<file path="src/rtl/wb_commit_stage_if.sv">
// Bundle between the MEM/WB pipeline register / data bus and the write-back stage.
// The master side drives the MEM/WB fields and bus response; the slave side (WB) drives the write ports.
interface wb_commit_stage_if;
  logic [31:0] wb_pc;
  logic [31:0] wb_inst;
  logic [31:0] wb_res;
  logic        wb_load;
  logic        wb_loadX;
  logic [3:0]  wb_lsV;
  logic [1:0]  wb_data_addr;
  logic        wb_al;
  logic        wb_regwen;
  logic [4:0]  wb_wreg;
  logic        wb_cp0ren;
  logic [31:0] wb_cp0rdata;
  logic [1:0]  wb_hiloren;
  logic [1:0]  wb_hilowen;
  logic [31:0] wb_hilordata;
  logic        data_data_ok;
  logic [31:0] data_rdata;
  logic        pipe_stall;

  logic        wb_stall_req;
  logic        rf_wen;
  logic [4:0]  rf_waddr;
  logic [31:0] rf_wdata;
  logic        hi_wen;
  logic        lo_wen;
  logic [31:0] hilo_wdata;
  logic [31:0] debug_wb_pc;
  logic [3:0]  debug_wb_rf_wen;
  logic [4:0]  debug_wb_rf_wnum;
  logic [31:0] debug_wb_rf_wdata;

  modport master (
    output wb_pc, wb_inst, wb_res, wb_load, wb_loadX, wb_lsV, wb_data_addr, wb_al,
           wb_regwen, wb_wreg, wb_cp0ren, wb_cp0rdata, wb_hiloren, wb_hilowen,
           wb_hilordata, data_data_ok, data_rdata, pipe_stall,
    input  wb_stall_req, rf_wen, rf_waddr, rf_wdata, hi_wen, lo_wen, hilo_wdata,
           debug_wb_pc, debug_wb_rf_wen, debug_wb_rf_wnum, debug_wb_rf_wdata
  );

  modport slave (
    input  wb_pc, wb_inst, wb_res, wb_load, wb_loadX, wb_lsV, wb_data_addr, wb_al,
           wb_regwen, wb_wreg, wb_cp0ren, wb_cp0rdata, wb_hiloren, wb_hilowen,
           wb_hilordata, data_data_ok, data_rdata, pipe_stall,
    output wb_stall_req, rf_wen, rf_waddr, rf_wdata, hi_wen, lo_wen, hilo_wdata,
           debug_wb_pc, debug_wb_rf_wen, debug_wb_rf_wnum, debug_wb_rf_wdata
  );
endinterface

</file>
<file path="src/rtl/wb_commit_stage.sv">
// Write-back stage: commits the MEM/WB instruction to GPR/HI/LO exactly once,
// stalls loads until read data arrives, and buffers read data that shows up early.
module wb_commit_stage (
  input logic              clk,
  input logic              reset,
  wb_commit_stage_if.slave bus
);

  typedef enum logic [1:0] {IDLE = 2'd0, WAIT_LOAD = 2'd1, DONE = 2'd2} state_t;

  state_t      r_state;
  state_t      w_nextState;
  logic [31:0] r_rbuf;
  logic        r_rbufValid;

  logic        w_valid;
  logic        w_pending;
  logic        w_haveData;
  logic        w_commit;
  logic        w_rbufUsed;
  logic        w_busConsumed;
  logic [31:0] w_loadSrc;
  logic [31:0] w_loadRaw;
  logic [31:0] w_loadData;
  logic [31:0] w_rfWdata;
  logic        w_rfWen;

  assign w_valid    = (bus.wb_pc != 32'd0);
  assign w_haveData = r_rbufValid | bus.data_data_ok;
  // Reset masks everything so a stale MEM/WB bundle cannot write during reset.
  assign w_pending  = !reset && w_valid && (r_state != DONE);
  assign w_commit   = w_pending && (!bus.wb_load || w_haveData);
  assign bus.wb_stall_req = w_pending && bus.wb_load && !w_haveData;

  assign w_rbufUsed    = w_commit && bus.wb_load && r_rbufValid;
  assign w_busConsumed = w_commit && bus.wb_load && !r_rbufValid && bus.data_data_ok;

  assign w_loadSrc = r_rbufValid ? r_rbuf : bus.data_rdata;
  assign w_loadRaw = w_loadSrc >> {bus.wb_data_addr, 3'b000};

  always_comb begin
    w_loadData = w_loadRaw;
    case (bus.wb_lsV)
      4'b0001: w_loadData = {{24{bus.wb_loadX & w_loadRaw[7]}}, w_loadRaw[7:0]};
      4'b0011: w_loadData = {{16{bus.wb_loadX & w_loadRaw[15]}}, w_loadRaw[15:0]};
      default: w_loadData = w_loadRaw;
    endcase
  end

  always_comb begin
    w_rfWdata = bus.wb_res;
    if (bus.wb_load)                w_rfWdata = w_loadData;
    else if (bus.wb_cp0ren)         w_rfWdata = bus.wb_cp0rdata;
    else if (bus.wb_hiloren != 2'b00) w_rfWdata = bus.wb_hilordata;
    else if (bus.wb_al)             w_rfWdata = bus.wb_res;
  end

  // Once committed under a stall, DONE blocks recommit until the pipeline moves.
  always_comb begin
    w_nextState = r_state;
    case (r_state)
      IDLE: begin
        if (w_commit)
          w_nextState = bus.pipe_stall ? DONE : IDLE;
        else if (w_valid && bus.wb_load && !w_haveData)
          w_nextState = WAIT_LOAD;
      end
      WAIT_LOAD: begin
        if (w_commit)
          w_nextState = bus.pipe_stall ? DONE : IDLE;
      end
      DONE: begin
        if (!bus.pipe_stall)
          w_nextState = IDLE;
      end
      default: w_nextState = IDLE;
    endcase
  end

  always_ff @(posedge clk) begin
    if (reset) begin
      r_state     <= IDLE;
      r_rbuf      <= 32'd0;
      r_rbufValid <= 1'b0;
    end else begin
      r_state <= w_nextState;
      // A fresh response wins over clearing, so a consume-and-refill keeps the buffer full.
      if (bus.data_data_ok && !w_busConsumed) begin
        r_rbuf      <= bus.data_rdata;
        r_rbufValid <= 1'b1;
      end else if (w_rbufUsed) begin
        r_rbufValid <= 1'b0;
      end
    end
  end

  assign w_rfWen = w_commit && bus.wb_regwen && (bus.wb_wreg != 5'd0);

  assign bus.rf_wen            = w_rfWen;
  assign bus.rf_waddr          = bus.wb_wreg;
  assign bus.rf_wdata          = w_rfWdata;
  assign bus.hi_wen            = w_commit && bus.wb_hilowen[1];
  assign bus.lo_wen            = w_commit && bus.wb_hilowen[0];
  assign bus.hilo_wdata        = bus.wb_res;
  assign bus.debug_wb_pc       = bus.wb_pc;
  assign bus.debug_wb_rf_wen   = {4{w_rfWen}};
  assign bus.debug_wb_rf_wnum  = bus.wb_wreg;
  assign bus.debug_wb_rf_wdata = w_rfWdata;

endmodule

</file>
<file path="src/flat_wrapper.sv">
// flat-port wrapper written by rule: the top's interface ports become plain ports
module wb_commit_stage_flat 
  (clk, reset, bus_wb_pc, bus_wb_inst, bus_wb_res, bus_wb_load, bus_wb_loadX, bus_wb_lsV, bus_wb_data_addr, bus_wb_al, bus_wb_regwen, bus_wb_wreg, bus_wb_cp0ren, bus_wb_cp0rdata, bus_wb_hiloren, bus_wb_hilowen, bus_wb_hilordata, bus_data_data_ok, bus_data_rdata, bus_pipe_stall, bus_wb_stall_req, bus_rf_wen, bus_rf_waddr, bus_rf_wdata, bus_hi_wen, bus_lo_wen, bus_hilo_wdata, bus_debug_wb_pc, bus_debug_wb_rf_wen, bus_debug_wb_rf_wnum, bus_debug_wb_rf_wdata);
  wb_commit_stage_if bus_i ();
  input logic clk;
  input logic reset;
  input wire logic [$bits(bus_i.wb_pc)-1:0] bus_wb_pc;
  input wire logic [$bits(bus_i.wb_inst)-1:0] bus_wb_inst;
  input wire logic [$bits(bus_i.wb_res)-1:0] bus_wb_res;
  input wire logic [$bits(bus_i.wb_load)-1:0] bus_wb_load;
  input wire logic [$bits(bus_i.wb_loadX)-1:0] bus_wb_loadX;
  input wire logic [$bits(bus_i.wb_lsV)-1:0] bus_wb_lsV;
  input wire logic [$bits(bus_i.wb_data_addr)-1:0] bus_wb_data_addr;
  input wire logic [$bits(bus_i.wb_al)-1:0] bus_wb_al;
  input wire logic [$bits(bus_i.wb_regwen)-1:0] bus_wb_regwen;
  input wire logic [$bits(bus_i.wb_wreg)-1:0] bus_wb_wreg;
  input wire logic [$bits(bus_i.wb_cp0ren)-1:0] bus_wb_cp0ren;
  input wire logic [$bits(bus_i.wb_cp0rdata)-1:0] bus_wb_cp0rdata;
  input wire logic [$bits(bus_i.wb_hiloren)-1:0] bus_wb_hiloren;
  input wire logic [$bits(bus_i.wb_hilowen)-1:0] bus_wb_hilowen;
  input wire logic [$bits(bus_i.wb_hilordata)-1:0] bus_wb_hilordata;
  input wire logic [$bits(bus_i.data_data_ok)-1:0] bus_data_data_ok;
  input wire logic [$bits(bus_i.data_rdata)-1:0] bus_data_rdata;
  input wire logic [$bits(bus_i.pipe_stall)-1:0] bus_pipe_stall;
  output wire logic [$bits(bus_i.wb_stall_req)-1:0] bus_wb_stall_req;
  output wire logic [$bits(bus_i.rf_wen)-1:0] bus_rf_wen;
  output wire logic [$bits(bus_i.rf_waddr)-1:0] bus_rf_waddr;
  output wire logic [$bits(bus_i.rf_wdata)-1:0] bus_rf_wdata;
  output wire logic [$bits(bus_i.hi_wen)-1:0] bus_hi_wen;
  output wire logic [$bits(bus_i.lo_wen)-1:0] bus_lo_wen;
  output wire logic [$bits(bus_i.hilo_wdata)-1:0] bus_hilo_wdata;
  output wire logic [$bits(bus_i.debug_wb_pc)-1:0] bus_debug_wb_pc;
  output wire logic [$bits(bus_i.debug_wb_rf_wen)-1:0] bus_debug_wb_rf_wen;
  output wire logic [$bits(bus_i.debug_wb_rf_wnum)-1:0] bus_debug_wb_rf_wnum;
  output wire logic [$bits(bus_i.debug_wb_rf_wdata)-1:0] bus_debug_wb_rf_wdata;
  assign bus_i.wb_pc = bus_wb_pc;
  assign bus_i.wb_inst = bus_wb_inst;
  assign bus_i.wb_res = bus_wb_res;
  assign bus_i.wb_load = bus_wb_load;
  assign bus_i.wb_loadX = bus_wb_loadX;
  assign bus_i.wb_lsV = bus_wb_lsV;
  assign bus_i.wb_data_addr = bus_wb_data_addr;
  assign bus_i.wb_al = bus_wb_al;
  assign bus_i.wb_regwen = bus_wb_regwen;
  assign bus_i.wb_wreg = bus_wb_wreg;
  assign bus_i.wb_cp0ren = bus_wb_cp0ren;
  assign bus_i.wb_cp0rdata = bus_wb_cp0rdata;
  assign bus_i.wb_hiloren = bus_wb_hiloren;
  assign bus_i.wb_hilowen = bus_wb_hilowen;
  assign bus_i.wb_hilordata = bus_wb_hilordata;
  assign bus_i.data_data_ok = bus_data_data_ok;
  assign bus_i.data_rdata = bus_data_rdata;
  assign bus_i.pipe_stall = bus_pipe_stall;
  assign bus_wb_stall_req = bus_i.wb_stall_req;
  assign bus_rf_wen = bus_i.rf_wen;
  assign bus_rf_waddr = bus_i.rf_waddr;
  assign bus_rf_wdata = bus_i.rf_wdata;
  assign bus_hi_wen = bus_i.hi_wen;
  assign bus_lo_wen = bus_i.lo_wen;
  assign bus_hilo_wdata = bus_i.hilo_wdata;
  assign bus_debug_wb_pc = bus_i.debug_wb_pc;
  assign bus_debug_wb_rf_wen = bus_i.debug_wb_rf_wen;
  assign bus_debug_wb_rf_wnum = bus_i.debug_wb_rf_wnum;
  assign bus_debug_wb_rf_wdata = bus_i.debug_wb_rf_wdata;
  wb_commit_stage u_core (.clk(clk), .reset(reset), .bus(bus_i));
endmodule
</file>
<file path="config.mk">
export PLATFORM = ihp-sg13g2
export DESIGN_NAME = wb_commit_stage_flat
export DESIGN_NICKNAME = d
export VERILOG_FILES = /design/src/rtl/wb_commit_stage_if.sv /design/src/rtl/wb_commit_stage.sv /design/src/flat_wrapper.sv
export SDC_FILE = /design/constraint.sdc
export NUM_CORES = 1
export LEC_CHECK = 0
export BUFFER_PORTS_ARGS = -buffer_cell sg13g2_buf_4
export CORE_MARGIN = 25
export CORE_UTILIZATION = 40
export DETAILED_ROUTE_END_ITERATION = 12
export GPL_ROUTABILITY_DRIVEN = 0
export PLACE_DENSITY = 0.82
export REMOVE_ABC_BUFFERS = 1
export SYNTH_ARGS = -nofsm -noshare
export SYNTH_HDL_FRONTEND = slang
export SYNTH_SLANG_ARGS = --single-unit
</file>
<file path="constraint.sdc">
create_clock -name clk -period 1.8 [get_ports clk]
set_input_delay 0.36 -clock clk [delete_from_list [all_inputs] [get_ports clk]]
set_output_delay 0.36 -clock clk [all_outputs]
set_load 0.05 [all_outputs]
</file>
Yosys cells after proc, flatten, opt, wreduce, memory -nomap -nowiden
Cells that the tools add are included.
{ "op_classes": {"n_reduce_logical": 28, "eq_ne": 8, "n_bitwise": 3, "mux": 13, "shift": 1} }
{ "ops": {"columns": ["op", "count"], "rows": [
  ["2-to-1 mux 32 bit", 4],
  ["one-hot mux 32 bit (2 select lines)", 1],
  ["nonzero test 32 bit", 1],
  [">> shifter 32 x 5 -> 32 bit", 1],
  ["logical AND 1 bit", 16],
  ["2-to-1 mux 2 bit", 5],
  ["one-hot mux 2 bit (3 select lines)", 1],
  ["zero test 1 bit", 5],
  ["nonzero test 5 bit", 1],
  ["equality test 4 x 1 -> 1 bit, second input constant", 1],
  ["equality test 4 x 2 -> 1 bit, second input constant", 1],
  ["inequality test 2 bit, second input constant", 2],
  ["nonzero test 2 bit", 2],
  ["inequality test 3 x 1 -> 1 bit, second input constant", 1],
  ["AND reduction 3 bit", 1],
  ["AND 1 bit", 2],
  ["equality test 2 x 1 -> 1 bit, second input constant", 1],
  ["equality test 2 bit, second input constant", 1],
  ["zero test 2 bit", 1],
  ["2-to-1 mux 1 bit", 2],
  ["inequality test 2 x 1 -> 1 bit, second input constant", 1],
  ["logical OR 1 bit", 1],
  ["bitwise OR 1 bit", 1]
]} }
{ "word_totals": {"regBits": 35, "out_inout_bits": 146, "word_cells": 56} }

Logic depth before layout (Yosys ltp)
Gate-level depths: netlist of run 1.
{ "depth": {"ltp_word": 10, "mapped_depth": 11} }

Least setup slack after synthesis of run 1
No wires, ideal clock.
{ "synth_timing": {"kind": "input to output", "startpoint": "input port bus_wb_data_addr[1]", "endpoint": "output port bus_rf_wdata[20]", "stages": 10, "path_slack_ps": -373, "arrival_time_ps": 1813, "path_buffers": 5, "cell_sequence": "buf_8 buf_16 mux2_1 mux4_1 a21oi_2 and2_1 buf_8 buf_16 a22oi_1 buf_1"} }
{ "synth_between": {"elab_chain_len": 4, "elab_cells_between_ends": 5, "classes_between": "shift: 1; mux: 2; bitwise: 2"} }
{ "synth_rtl": {"columns": ["item", "line_no", "source"], "rows": [
  ["start: declaration", "flat_wrapper.sv:13", "input wire logic [$bits(bus_i.wb_data_addr)-1:0] bus_wb_data_addr;"],
  [">> shifter 32 x 5 -> 32 bit *", "wb_commit_stage.sv:39", "assign w_loadRaw = w_loadSrc >> {bus.wb_data_addr, 3'b000};"],
  ["AND 1 bit (on tied branches)", "wb_commit_stage.sv:45, wb_commit_stage.sv:44", null],
  ["one-hot mux 32 bit (2 select lines) *", "wb_commit_stage.sv:43", "case (bus.wb_lsV)"],
  ["2-to-1 mux 32 bit *", "wb_commit_stage.sv:52", "if (bus.wb_load) w_rfWdata = w_loadData;"],
  ["end: declaration", "flat_wrapper.sv:28", "output wire logic [$bits(bus_i.rf_wdata)-1:0] bus_rf_wdata;"]
]} }
Mark *: on every way between the ends. The rest lies on a longest branch, timed or not.

Final worst setup path of run 1
{ "layout_timing": {"startpoint": "input port bus_wb_data_addr[0]", "endpoint": "output port bus_debug_wb_rf_wdata[16]"} }
{ "layout_between": {"elab_chain_len": 4, "elab_cells_between_ends": 5, "classes_between": "shift: 1; mux: 2; bitwise: 2"} }
{ "layout_rtl": {"columns": ["item", "line_no", "source"], "rows": [
  [">> shifter 32 x 5 -> 32 bit *", "wb_commit_stage.sv:39", null],
  ["AND 1 bit (on tied branches)", "wb_commit_stage.sv:45, wb_commit_stage.sv:44", null],
  ["one-hot mux 32 bit (2 select lines) *", "wb_commit_stage.sv:43", null],
  ["2-to-1 mux 32 bit *", "wb_commit_stage.sv:52", null],
  ["end: declaration", "flat_wrapper.sv:35", "output wire logic [$bits(bus_i.debug_wb_rf_wdata)-1:0] bus_debug_wb_rf_wdata;"]
]} }
Marked as above.

==> results of run 1 <==
## routing by layer
metal   GRT usage, %  part of all wire [%]  up-vias  routed length (um)
Metal3         20.44                    52       85               16260
Metal5             0                 0.035        -                  11
Metal2         24.07                    46     2283               14420
Metal1             -                     -     2503                   -
Metal4             0                   1.1        4                 353
## worst max path at each step
stage / from / to / slack, ns
global route: bus_wb_data_addr[1] / bus_debug_wb_rf_wdata[24] / -0.07
floorplan: u_core.r_rbufValid$_SDFFE_PP0P_ / bus_debug_wb_rf_wen[0] / -1.30
finish: bus_wb_data_addr[0] / bus_debug_wb_rf_wdata[16] / 0.009
detailed placement: bus_wb_data_addr[1] / bus_debug_wb_rf_wdata[24] / -0.07
CTS: bus_wb_data_addr[1] / bus_debug_wb_rf_wdata[24] / 0.003
global placement: bus_wb_data_addr[1] / bus_debug_wb_rf_wdata[30] / -0.03
## critical path, delay by kind of cell
kind                   cells  cell delay (ns)
AOI/OAI and AO/OA          2             0.27
muxes                      1             0.24
and+or+nand+nor            1             0.12
buffers and inverters      4             0.44
## cells by family after synthesis
family                 share of synthesized area (%)
other                                        0.09180
DFF                                            21.69
and+or+nand+nor                                18.96
muxes                                          30.84
AOI/OAI and AO/OA                              11.69
buffers and inverters                          16.73
## Yosys cell counts, types with 2 or more instances
library cell	n	area share, %
buf_1	137	13
mux2_1	84	19
nor2b_1	67	7.7
o21ai_1	44	5.0
dfrbpq_1	35	22
nand2_1	33	3.0
a22oi_1	32	4.4
nand2b_1	27	3.1
mux4_1	24	12
a21oi_1	18	2.1
and2_1	9	1.0
nor2_1	9	0.83
or2_1	9	1.0
nor4_1	8	1.1
buf_2	7	0.80
buf_8	6	1.8
nor3_1	3	0.34
buf_16	2	1.1
inv_1	2	0.14
nand4_1	2	0.28
## timing repair
item	4_1_cts	5_1_grt
gates resized for setup	10	20
setup buffers	5	10
hold buffers	0	0
setup endpoints to repair	42	51
pin swaps	4	11
## area by class of cell
type / instances / area (um2) / share of cell area (%)
Inverter: 3 / 21.77 / 0.1689
Tie cell: 35 / 254.0 / 1.971
Clock inverter: 5 / 27.22 / 0.2112
Sequential cell: 35 / 1716 / 13.32
Multi-Input combinational cell: 373 / 4884 / 37.90
Clock buffer: 9 / 212.3 / 1.647
Timing Repair Buffer: 412 / 5772 / 44.78
## where the power goes
part | switching, uW | internal (uW)
Sequential | 25.2 | 1120
Combinational | 837 | 779
Clock | 240 | 375
## flip-flops by register name, summed over array words and instances, names as in the netlist
signal              flops
u_core.r_rbufValid      1
u_core.r_rbuf          32
u_core.r_state          2
## stage by stage
stage | setup slack, ns | area (um2) | utilization, %
floorplan | -1.304 | 6849 | -
global placement | -0.02574 | 12310 | 64.55
detailed placement | -0.07247 | 12320 | 64.59
CTS | 0.003209 | 12660 | 66.38
global route | -0.06835 | 12890 | 67.57
finish | 0.008720 | 12890 | 67.57
==> impl_metrics.xml, run 1 <==
<?xml version="1.0" encoding="UTF-8"?>
<metrics>
  <group name="run_status">
    <metric name="outcome" unit="">complete, no violations</metric>
  </group>
  <group name="drt">
    <metric name="detail_route.drc_violations" unit="">0</metric>
    <metric name="ant_nets" unit="">0</metric>
    <metric name="routedWlPerCell" unit="um">35.60</metric>
    <metric name="drt_via_density" unit="">5.591</metric>
    <metric name="via_count" unit="">4875</metric>
    <metric name="drt_pass1_iterations" unit="">4</metric>
    <metric name="drtIter0Drc" unit="">223</metric>
    <metric name="wirelength_routed" unit="mm">31.05</metric>
  </group>
  <group name="global_route">
    <metric name="grt_pass1_wl" unit="mm">43.26</metric>
    <metric name="grt_start_max_net_pins" unit="">9</metric>
    <metric name="antenna_violations_before_repair" unit="">0</metric>
    <metric name="gr-usage-all-layers" unit="%">11.06</metric>
    <metric name="globalRoute.totalOverflow" unit="">0</metric>
    <metric name="vias_in_the_first_global_route" unit="">5229</metric>
  </group>
  <group name="critical_path">
    <metric name="timing_worst_setup_path_type" unit="">in2out</metric>
    <metric name="worstSetupEndpointType" unit="">output port</metric>
    <metric name="arrival" unit="ns">1.43</metric>
    <metric name="r2r_slack" unit="ns">0.46</metric>
    <metric name="worst_ep_required" unit="ns">1.44</metric>
    <metric name="crit_path_start_kind" unit="">input port</metric>
    <metric name="crit_fanout" unit="">7</metric>
    <metric name="reg2reg_to" unit="">u_core.r_rbuf[15]$_SDFFE_PP0P_</metric>
    <metric name="crit_path_cell_trace" unit="">buf_4 &gt; inv_4 &gt; mux4_1 &gt; a21oi_2 &gt; and2_2 &gt; buf_8 &gt; a22oi_1 &gt; buf_8</metric>
    <metric name="path_common_cell" unit="">buf_8</metric>
    <metric name="critical_path_max_stage_delay" unit="ns">0.24</metric>
    <metric name="timing.critical_path.slowest_stage_cell" unit="">mux4_1</metric>
    <metric name="rr_worst_depth" unit="">7</metric>
    <metric name="critical_path.reg2reg.startpoint" unit="">u_core.r_rbufValid$_SDFFE_PP0P_</metric>
  </group>
  <group name="clocking">
    <metric name="cts_made_buffers" unit="">9</metric>
    <metric name="cts-root-to-sink-buffers" unit="">2</metric>
    <metric name="cts.clk_slew.worst_paths" unit="ns">0.03</metric>
    <metric name="cts.root.buffer_cell" unit="">buf_8</metric>
    <metric name="clk_latency" unit="ns">0.17</metric>
    <metric name="cts_num_sinks" unit="">35</metric>
    <metric name="clock_tree.htree_level_count" unit="">3</metric>
    <metric name="cts_tree" unit="">built</metric>
  </group>
  <group name="floorplan">
    <metric name="tap_count" unit="">0</metric>
    <metric name="fp.dieH" unit="um">190.6</metric>
    <metric name="design.die.area" unit="um2">36330</metric>
    <metric name="fp.dieW" unit="um">190.6</metric>
    <metric name="floorplan.initialDensity" unit="%">41.46</metric>
    <metric name="ioPinCount" unit="">362</metric>
    <metric name="std_cell_rows" unit="">36</metric>
    <metric name="core_area" unit="um2">19070</metric>
  </group>
  <group name="placed_design">
    <metric name="placed_cells" unit="">843</metric>
    <metric name="hpwl" unit="mm">27.29</metric>
    <metric name="port_buffers" unit="">328</metric>
  </group>
  <group name="cells_and_area">
    <metric name="insertedDiodeCount" unit="">0</metric>
    <metric name="mostFrequentLayoutCell" unit="">buf_4</metric>
    <metric name="syn2layout_area_growth" unit="%">62.99</metric>
    <metric name="layout.cells.most_common_list" unit="">buf_4 (319), mux2_1 (84), nor2b_1 (67)</metric>
    <metric name="design.final.nets" unit="">1085</metric>
    <metric name="final_layout_size_suffix_gt1_share" unit="%">43.69</metric>
    <metric name="fillers" unit="">901</metric>
    <metric name="fin_cells" unit="">872</metric>
  </group>
  <group name="synth">
    <metric name="synthCells" unit="">565</metric>
    <metric name="synth_seq_area_share" unit="%">21.69</metric>
    <metric name="synth-warning-count" unit="">1</metric>
    <metric name="synth_seq_cells" unit="">35</metric>
    <metric name="netlist_area" unit="um2">7907</metric>
    <metric name="postSynth.topFlopCell" unit="">dfrbpq_1</metric>
    <metric name="avgSynthCellArea" unit="um2">13.99</metric>
    <metric name="synth_cell_type_count" unit="">27</metric>
  </group>
  <group name="power">
    <metric name="power_density" unit="nW/um2">261.7</metric>
    <metric name="irDropWorstVdd" unit="mV">4.059</metric>
    <metric name="leakage" unit="uW">0.5289</metric>
    <metric name="totalPowerFinal" unit="uW">3373</metric>
  </group>
  <group name="worst_hold_path">
    <metric name="min_path_cells" unit="">2</metric>
    <metric name="min_to" unit="">u_core.r_state[0]$_SDFFE_PP0P_</metric>
    <metric name="timing.hold.worst.start" unit="">u_core.r_state[1]$_SDFFE_PP0P_</metric>
    <metric name="holdCritPathClass" unit="">reg2reg</metric>
  </group>
  <group name="timing">
    <metric name="finalMaxSlewViolations" unit="">0</metric>
    <metric name="tightestPinTransition" unit="ns">0.2273</metric>
    <metric name="fanout_violations" unit="">0</metric>
    <metric name="timing_hold_violations_final" unit="">0</metric>
    <metric name="maxSlewHeadroom" unit="%">90.94</metric>
    <metric name="period_minus_slack" unit="ns">1.791</metric>
    <metric name="final_min_period_over_clock_period" unit="%">99.52</metric>
    <metric name="report.final.setup_viol" unit="">0</metric>
    <metric name="setup_tns" unit="ns">0</metric>
    <metric name="unrepaired_setup_endpoints_after_global_routing" unit="">yes</metric>
    <metric name="clock-skew-final" unit="ns">0.001275</metric>
    <metric name="whs" unit="ns">0.3359</metric>
    <metric name="max_clock_freq" unit="GHz">0.5583</metric>
  </group>
  <group name="job">
    <metric name="number_of_max_cap_violations" unit="">0</metric>
  </group>
</metrics>
No activity file was read; power rests on OpenSTA's default activity.
==> run 2: changes to the inputs <==
Settings changed: PLACE_DENSITY 0.82 to not set, PLACE_DENSITY_LB_ADDON set to 0.05.
==> impl_metrics.xml, run 2 (synthesis results as in run 1) <==
<?xml version="1.0" encoding="UTF-8"?>
<metrics>
  <group name="run_status">
    <metric name="outcome" unit="">complete, but fails checks</metric>
    <metric name="violations" unit="">negative setup slack</metric>
  </group>
  <group name="floorplan">
    <metric name="ioPinCount" unit="">362</metric>
    <metric name="tap_count" unit="">0</metric>
    <metric name="fp.dieW" unit="um">190.6</metric>
    <metric name="floorplan.initialDensity" unit="%">41.46</metric>
    <metric name="core_area" unit="um2">19070</metric>
    <metric name="fp.dieH" unit="um">190.6</metric>
    <metric name="std_cell_rows" unit="">36</metric>
    <metric name="design.die.area" unit="um2">36330</metric>
  </group>
  <group name="critical_path">
    <metric name="arrival" unit="ns">1.49</metric>
    <metric name="crit_path_start_kind" unit="">input port</metric>
    <metric name="worst_ep_required" unit="ns">1.44</metric>
    <metric name="timing_worst_setup_path_type" unit="">in2out</metric>
    <metric name="crit_fanout" unit="">7</metric>
    <metric name="worstSetupEndpointType" unit="">output port</metric>
  </group>
  <group name="global_route">
    <metric name="vias_in_the_first_global_route" unit="">5112</metric>
    <metric name="globalRoute.totalOverflow" unit="">0</metric>
    <metric name="grt_pass1_wl" unit="mm">41.00</metric>
    <metric name="grt_start_max_net_pins" unit="">9</metric>
    <metric name="gr-usage-all-layers" unit="%">10.48</metric>
    <metric name="antenna_violations_before_repair" unit="">0</metric>
  </group>
  <group name="timing">
    <metric name="whs" unit="ns">0.3298</metric>
    <metric name="final_min_period_over_clock_period" unit="%">103.0</metric>
    <metric name="post-route-worst-setup-slack" unit="ns">-0.05448</metric>
    <metric name="unrepaired_setup_endpoints_after_global_routing" unit="">yes</metric>
    <metric name="fanout_violations" unit="">0</metric>
    <metric name="timing_hold_violations_final" unit="">0</metric>
    <metric name="maxSlewHeadroom" unit="%">90.57</metric>
    <metric name="max_clock_freq" unit="GHz">0.5392</metric>
    <metric name="tightestPinTransition" unit="ns">0.2365</metric>
    <metric name="finalMaxSlewViolations" unit="">0</metric>
    <metric name="clock-skew-final" unit="ns">0.007656</metric>
    <metric name="report.final.setup_viol" unit="">13</metric>
    <metric name="period_minus_slack" unit="ns">1.854</metric>
  </group>
  <group name="cells_and_area">
    <metric name="final_core_area_utilization" unit="%">68.26</metric>
    <metric name="top_regs" unit="">u_core.r_rbuf: 32 flops, u_core.r_state: 2 flops, u_core.r_rbufValid: 1 flops</metric>
    <metric name="mostFrequentLayoutCell" unit="">buf_4</metric>
    <metric name="design.final.nets" unit="">1095</metric>
    <metric name="regMostFlops" unit="">u_core.r_rbuf</metric>
    <metric name="syn2layout_area_growth" unit="%">64.66</metric>
    <metric name="final_layout_size_suffix_gt1_share" unit="%">43.42</metric>
    <metric name="insertedDiodeCount" unit="">0</metric>
    <metric name="max_ffs_per_register" unit="">32</metric>
    <metric name="fillers" unit="">917</metric>
    <metric name="layout.cells.most_common_list" unit="">buf_4 (319), mux2_1 (84), nor2b_1 (67)</metric>
  </group>
  <group name="power">
    <metric name="irDropWorstVdd" unit="mV">11.23</metric>
    <metric name="power_density" unit="nW/um2">260.6</metric>
    <metric name="leakage" unit="uW">0.5168</metric>
  </group>
  <group name="drt">
    <metric name="routed.top_layer" unit="">Metal5</metric>
    <metric name="wirelength_metal2" unit="mm">14.46</metric>
    <metric name="ant_nets" unit="">0</metric>
    <metric name="dr_wl_metal3" unit="mm">14.40</metric>
    <metric name="detail_route.drc_violations" unit="">0</metric>
    <metric name="wirelength_routed" unit="mm">29.43</metric>
    <metric name="detailroute.wirelength.metal4" unit="um">548</metric>
    <metric name="drtIter0Drc" unit="">235</metric>
    <metric name="drt_via_density" unit="">5.331</metric>
    <metric name="via_count" unit="">4702</metric>
    <metric name="routedWlPerCell" unit="um">33.37</metric>
    <metric name="drt_pass1_iterations" unit="">4</metric>
  </group>
  <group name="job">
    <metric name="number_of_max_cap_violations" unit="">0</metric>
  </group>
  <group name="clocking">
    <metric name="cts_made_buffers" unit="">9</metric>
    <metric name="cts-root-to-sink-buffers" unit="">2</metric>
    <metric name="cts.root.buffer_cell" unit="">buf_8</metric>
    <metric name="clk_latency" unit="ns">0.18</metric>
    <metric name="clock_tree.htree_level_count" unit="">3</metric>
    <metric name="cts_num_sinks" unit="">35</metric>
    <metric name="cts_tree" unit="">built</metric>
    <metric name="cts.clk_slew.worst_paths" unit="ns">0.03</metric>
  </group>
  <group name="placed_design">
    <metric name="port_buffers" unit="">328</metric>
    <metric name="hpwl" unit="mm">26.17</metric>
  </group>
  <group name="worst_hold_path">
    <metric name="holdCritPathClass" unit="">reg2reg</metric>
  </group>
</metrics>
run 2: through the flow:
| stage | instances | area, um2 | setup TNS, ns | setup slack, ns | total power [uW] |
|---|---|---|---|---|---|
| finish | 882 | 13020 | -0.2585 | -0.05448 | 3393 |
| global route | 882 | 13020 | -2.681 | -0.1019 | 3524 |
| CTS | 872 | 12810 | -0.2316 | -0.03971 | 3364 |
| detailed placement | 855 | 12370 | -3.162 | -0.08623 | 2700 |
| global placement | 855 | 12370 | -2.125 | -0.06300 | 2681 |
| floorplan | 446 | 6849 | -68.08 | -1.304 | 1829 |
run 2: layer usage:
layer   track usage [%]  vias up
Metal3            18.57       99
Metal5                0        -
Metal4          0.06134        2
Metal1                -     2529
Metal2            23.76     2072
run 2: critical path, stage by stage:
cell and delay, ns:
buf_16 0.06, mux2_1 0.14, mux4_1 0.20, a21oi_2 0.08, buf_1 0.10, buf_8 0.08, buf_2 0.08, a22oi_1 0.15
buf_4 0.15, buf_8 0.08
run 2: worst paths after layout:
check / startpoint / end / slack (ns) / cells past startpoint
worst max-delay path: bus_wb_data_addr[1] / bus_debug_wb_rf_wdata[15] / -0.05 / 10
worst min-delay path: u_core.r_state[1]$_SDFFE_PP0P_ / u_core.r_state[0]$_SDFFE_PP0P_ / 0.33 / 2
worst max register to register: u_core.r_rbufValid$_SDFFE_PP0P_ / u_core.r_rbuf[12]$_SDFFE_PP0P_ / 0.48 / 8
worst min register to register: u_core.r_state[1]$_SDFFE_PP0P_ / u_core.r_state[0]$_SDFFE_PP0P_ / 0.33 / 2
run 2: where the power goes:
part           internal, uW  switching, uW
Clock                   375            249
Sequential             1120           25.9
Combinational           800            827
run 2: cell type report:
class	count	area (um2)	area share, %
clock buffer	9	212.3	1.630
clock inverter	5	27.22	0.2090
inverter	3	21.77	0.1672
multi-input combinational	373	4879	37.47
sequential	35	1718	13.20
tie	35	254.0	1.951
timing repair buffer	422	5908	45.37
run 2: repair_timing:
item,4_1_cts,5_1_grt
pin swaps,7,9
setup buffers,3,10
hold buffers,0,0
endpoints found under the setup margin,65,63
resized for setup,19,19
cloned,0,0
==> run 3: changes to the inputs <==
Settings changed: ABC_AREA set to 1, CORE_UTILIZATION 40 to 41.
==> impl_metrics.xml, run 3 <==
<?xml version="1.0" encoding="UTF-8"?>
<metrics>
  <group name="timing">
    <metric name="tightestPinTransition" unit="ns">0.2334</metric>
    <metric name="maxSlewHeadroom" unit="%">90.69</metric>
    <metric name="finalMaxSlewViolations" unit="">0</metric>
    <metric name="max_clock_freq" unit="GHz">0.5333</metric>
    <metric name="clock-skew-final" unit="ns">0.005719</metric>
    <metric name="period_minus_slack" unit="ns">1.875</metric>
    <metric name="report.final.setup_viol" unit="">48</metric>
    <metric name="unrepaired_setup_endpoints_after_global_routing" unit="">yes</metric>
    <metric name="post-route-worst-setup-slack" unit="ns">-0.07524</metric>
    <metric name="final_min_period_over_clock_period" unit="%">104.2</metric>
    <metric name="fanout_violations" unit="">0</metric>
    <metric name="timing_hold_violations_final" unit="">0</metric>
  </group>
  <group name="worst_hold_path">
    <metric name="holdCritPathClass" unit="">in2reg</metric>
  </group>
  <group name="floorplan">
    <metric name="core_area" unit="um2">19870</metric>
    <metric name="fp.dieW" unit="um">192.6</metric>
    <metric name="design.die.area" unit="um2">37110</metric>
    <metric name="tap_count" unit="">0</metric>
    <metric name="std_cell_rows" unit="">37</metric>
    <metric name="ioPinCount" unit="">362</metric>
    <metric name="fp.dieH" unit="um">192.6</metric>
    <metric name="floorplan.initialDensity" unit="%">41.97</metric>
  </group>
  <group name="clocking">
    <metric name="cts_tree" unit="">built</metric>
    <metric name="cts_num_sinks" unit="">35</metric>
    <metric name="cts_made_buffers" unit="">9</metric>
    <metric name="cts-root-to-sink-buffers" unit="">2</metric>
    <metric name="cts.root.buffer_cell" unit="">buf_8</metric>
    <metric name="clk_latency" unit="ns">0.17</metric>
    <metric name="clock_tree.htree_level_count" unit="">3</metric>
    <metric name="cts.clk_slew.worst_paths" unit="ns">0.03</metric>
  </group>
  <group name="cells_and_area">
    <metric name="max_ffs_per_register" unit="">32</metric>
    <metric name="insertedDiodeCount" unit="">0</metric>
    <metric name="design.final.nets" unit="">1346</metric>
    <metric name="regMostFlops" unit="">u_core.r_rbuf</metric>
    <metric name="fillers" unit="">1038</metric>
    <metric name="layout.cells.most_common_list" unit="">buf_4 (283), nand2_1 (109), buf_1 (92)</metric>
    <metric name="final_layout_size_suffix_gt1_share" unit="%">44.31</metric>
    <metric name="syn2layout_area_growth" unit="%">67.63</metric>
    <metric name="top_regs" unit="">u_core.r_rbuf: 32 flops, u_core.r_state: 2 flops, u_core.r_rbufValid: 1 flops</metric>
    <metric name="fin_area" unit="um2">13980</metric>
    <metric name="mostFrequentLayoutCell" unit="">buf_4</metric>
    <metric name="fin_cells" unit="">1133</metric>
  </group>
  <group name="run_status">
    <metric name="outcome" unit="">complete, but fails checks</metric>
    <metric name="violations" unit="">negative setup slack</metric>
  </group>
  <group name="critical_path">
    <metric name="crit_path_start_kind" unit="">register</metric>
    <metric name="timing_worst_setup_path_type" unit="">reg2out</metric>
    <metric name="crit_path_cell_trace" unit="">buf_1 &gt; nand2_1 &gt; o21ai_1 &gt; nand2b_1 &gt; nand3_1 &gt; o21ai_1 &gt; nand2_2 &gt; nand2_2 &gt; buf_2 &gt; nor2_2 &gt; a21oi_2 &gt; buf_8</metric>
    <metric name="critical_path_max_stage_delay" unit="ns">0.23</metric>
    <metric name="crit_fanout" unit="">8</metric>
    <metric name="arrival" unit="ns">1.52</metric>
    <metric name="path_delay_family" unit="">simple AND/OR/NAND/NOR gates</metric>
    <metric name="worst_ep_required" unit="ns">1.44</metric>
    <metric name="worstSetupEndpointType" unit="">output port</metric>
    <metric name="timing.critical_path.slowest_stage_cell" unit="">dfrbpq_2</metric>
    <metric name="buffer_and_inverter_count_on_the_worst_path" unit="">3</metric>
  </group>
  <group name="drt">
    <metric name="drt_via_density" unit="">5.052</metric>
    <metric name="dr_wl_metal3" unit="mm">15.34</metric>
    <metric name="detail_route.drc_violations" unit="">0</metric>
    <metric name="wirelength_routed" unit="mm">31.79</metric>
    <metric name="routed.top_layer" unit="">Metal4</metric>
    <metric name="detailroute.wirelength.metal4" unit="um">473</metric>
    <metric name="drtIter0Drc" unit="">223</metric>
    <metric name="ant_nets" unit="">0</metric>
    <metric name="via_count" unit="">5724</metric>
    <metric name="drt_pass1_iterations" unit="">7</metric>
    <metric name="wirelength_metal2" unit="mm">15.97</metric>
    <metric name="routedWlPerCell" unit="um">28.06</metric>
  </group>
  <group name="placed_design">
    <metric name="preCtsSetupSlack" unit="ns">-0.1095</metric>
    <metric name="port_buffers" unit="">328</metric>
    <metric name="placed_cells" unit="">1104</metric>
    <metric name="hpwl" unit="mm">27.63</metric>
    <metric name="detailed_place.area" unit="um2">12870</metric>
  </group>
  <group name="global_route">
    <metric name="globalRoute.totalOverflow" unit="">0</metric>
    <metric name="gr-usage-all-layers" unit="%">10.97</metric>
    <metric name="grt_pass1_wl" unit="mm">44.82</metric>
    <metric name="grt_start_max_net_pins" unit="">9</metric>
    <metric name="antenna_violations_before_repair" unit="">0</metric>
    <metric name="vias_in_the_first_global_route" unit="">5955</metric>
  </group>
  <group name="synth">
    <metric name="synth_seq_cells" unit="">35</metric>
    <metric name="avgSynthCellArea" unit="um2">10.41</metric>
    <metric name="synthCells" unit="">801</metric>
    <metric name="synth-warning-count" unit="">1</metric>
    <metric name="synth_cell_type_count" unit="">23</metric>
    <metric name="synth_seq_area_share" unit="%">20.56</metric>
    <metric name="netlist_top_cells_area" unit="">dfrbpq_1 (21%), buf_1 (12%), nand2_1 (9.7%)</metric>
    <metric name="postSynth.topFlopCell" unit="">dfrbpq_1</metric>
    <metric name="synthMostInstantiatedCell" unit="">buf_1</metric>
    <metric name="netlist_area" unit="um2">8341</metric>
    <metric name="synth_top_cells_by_count" unit="">buf_1 (139), nand2_1 (111), a21oi_1 (84)</metric>
    <metric name="synth.largest_area_cell" unit="">dfrbpq_1</metric>
    <metric name="netlist.area_leader.share" unit="%">20.56</metric>
  </group>
  <group name="job">
    <metric name="number_of_max_cap_violations" unit="">0</metric>
  </group>
  <group name="power">
    <metric name="irDropWorstVdd" unit="mV">7.962</metric>
    <metric name="power_density" unit="nW/um2">249.6</metric>
    <metric name="leakage" unit="uW">0.5036</metric>
    <metric name="totalPowerFinal" unit="uW">3490</metric>
  </group>
</metrics>
## run 3: path summary, 6_finish.rpt
| kind | start | endpoint | slack, ns | cells past startpoint |
|---|---|---|---|---|
| worst max-delay path | u_core.r_rbufValid$_SDFFE_PP0P_ | bus_debug_wb_rf_wdata[17] | -0.08 | 12 |
| worst min-delay path | reset | u_core.r_rbufValid$_SDFFE_PP0P_ | 0.32 | 2 |
| worst min register to register | u_core.r_state[1]$_SDFFE_PP0P_ | u_core.r_state[1]$_SDFFE_PP0P_ | 0.34 | 2 |
| worst max register to register | u_core.r_rbufValid$_SDFFE_PP0P_ | u_core.r_rbuf[8]$_SDFFE_PP0P_ | 0.39 | 10 |
## run 3: worst register-to-register path, stage by stage, from the launching register on
cell and delay (ns):
dfrbpq_2 0.22, buf_1 0.09, buf_8 0.09, nor3_1 0.19
nor3_2 0.10, nand3_1 0.07, buf_2 0.13, buf_1 0.19
nand3_1 0.13, nand2_1 0.05, nor2b_1 0.04
## run 3: metrics by stage
| stage | setup TNS (ns) | hold WS, ns | util, % |
|---|---|---|---|
| after floorplan | -93.07 | 0.3108 | - |
| after global placement | -1.187 | 0.3369 | 64.77 |
| after detailed placement | -2.647 | 0.3427 | 64.77 |
| after CTS | -1.030 | 0.3134 | 69.44 |
| after global routing | -8.715 | 0.3183 | 70.36 |
| final | -1.566 | 0.3211 | 70.36 |
## run 3: power by group
part	internal (uW)	switching, uW
clock	375	235
sequential	1120	17.5
combinational	802	938
total	2300	1190
## run 3: final cells by class
type | instances | area, um2 | area share, %
tie cells | 35 | 254.0 | 1.817
repair buffers | 445 | 6231 | 44.56
flip-flops and latches | 35 | 1716 | 12.28
multi-input cells | 547 | 5213 | 37.28
clock inverters | 5 | 27.22 | 0.1947
inverters | 57 | 328.4 | 2.349
clock buffers | 9 | 212.3 | 1.518
## run 3: cells by family after synthesis
| group | synth area share (%) |
|---|---|
| flip-flops | 20.56 |
| AND/OR/NAND/NOR | 41.81 |
| other | 0.08701 |
| buffers and inverters | 19.58 |
| AO/OA/AOI/OAI | 17.97 |
## run 3: per-layer routing
metal / vias up / GRT usage, %
Metal1: 3122 / -
Metal2: 2514 / 25.70
Metal3: 88 / 18.84
Metal4: 0 / 0
Metal5: - / 0
## run 3: timing repair
item	CTS	global route
gates resized for setup	86	26
pin swaps	7	12
setup buffers	13	3
hold buffers	0	0
setup endpoints to repair	60	64
gates cloned	0	0
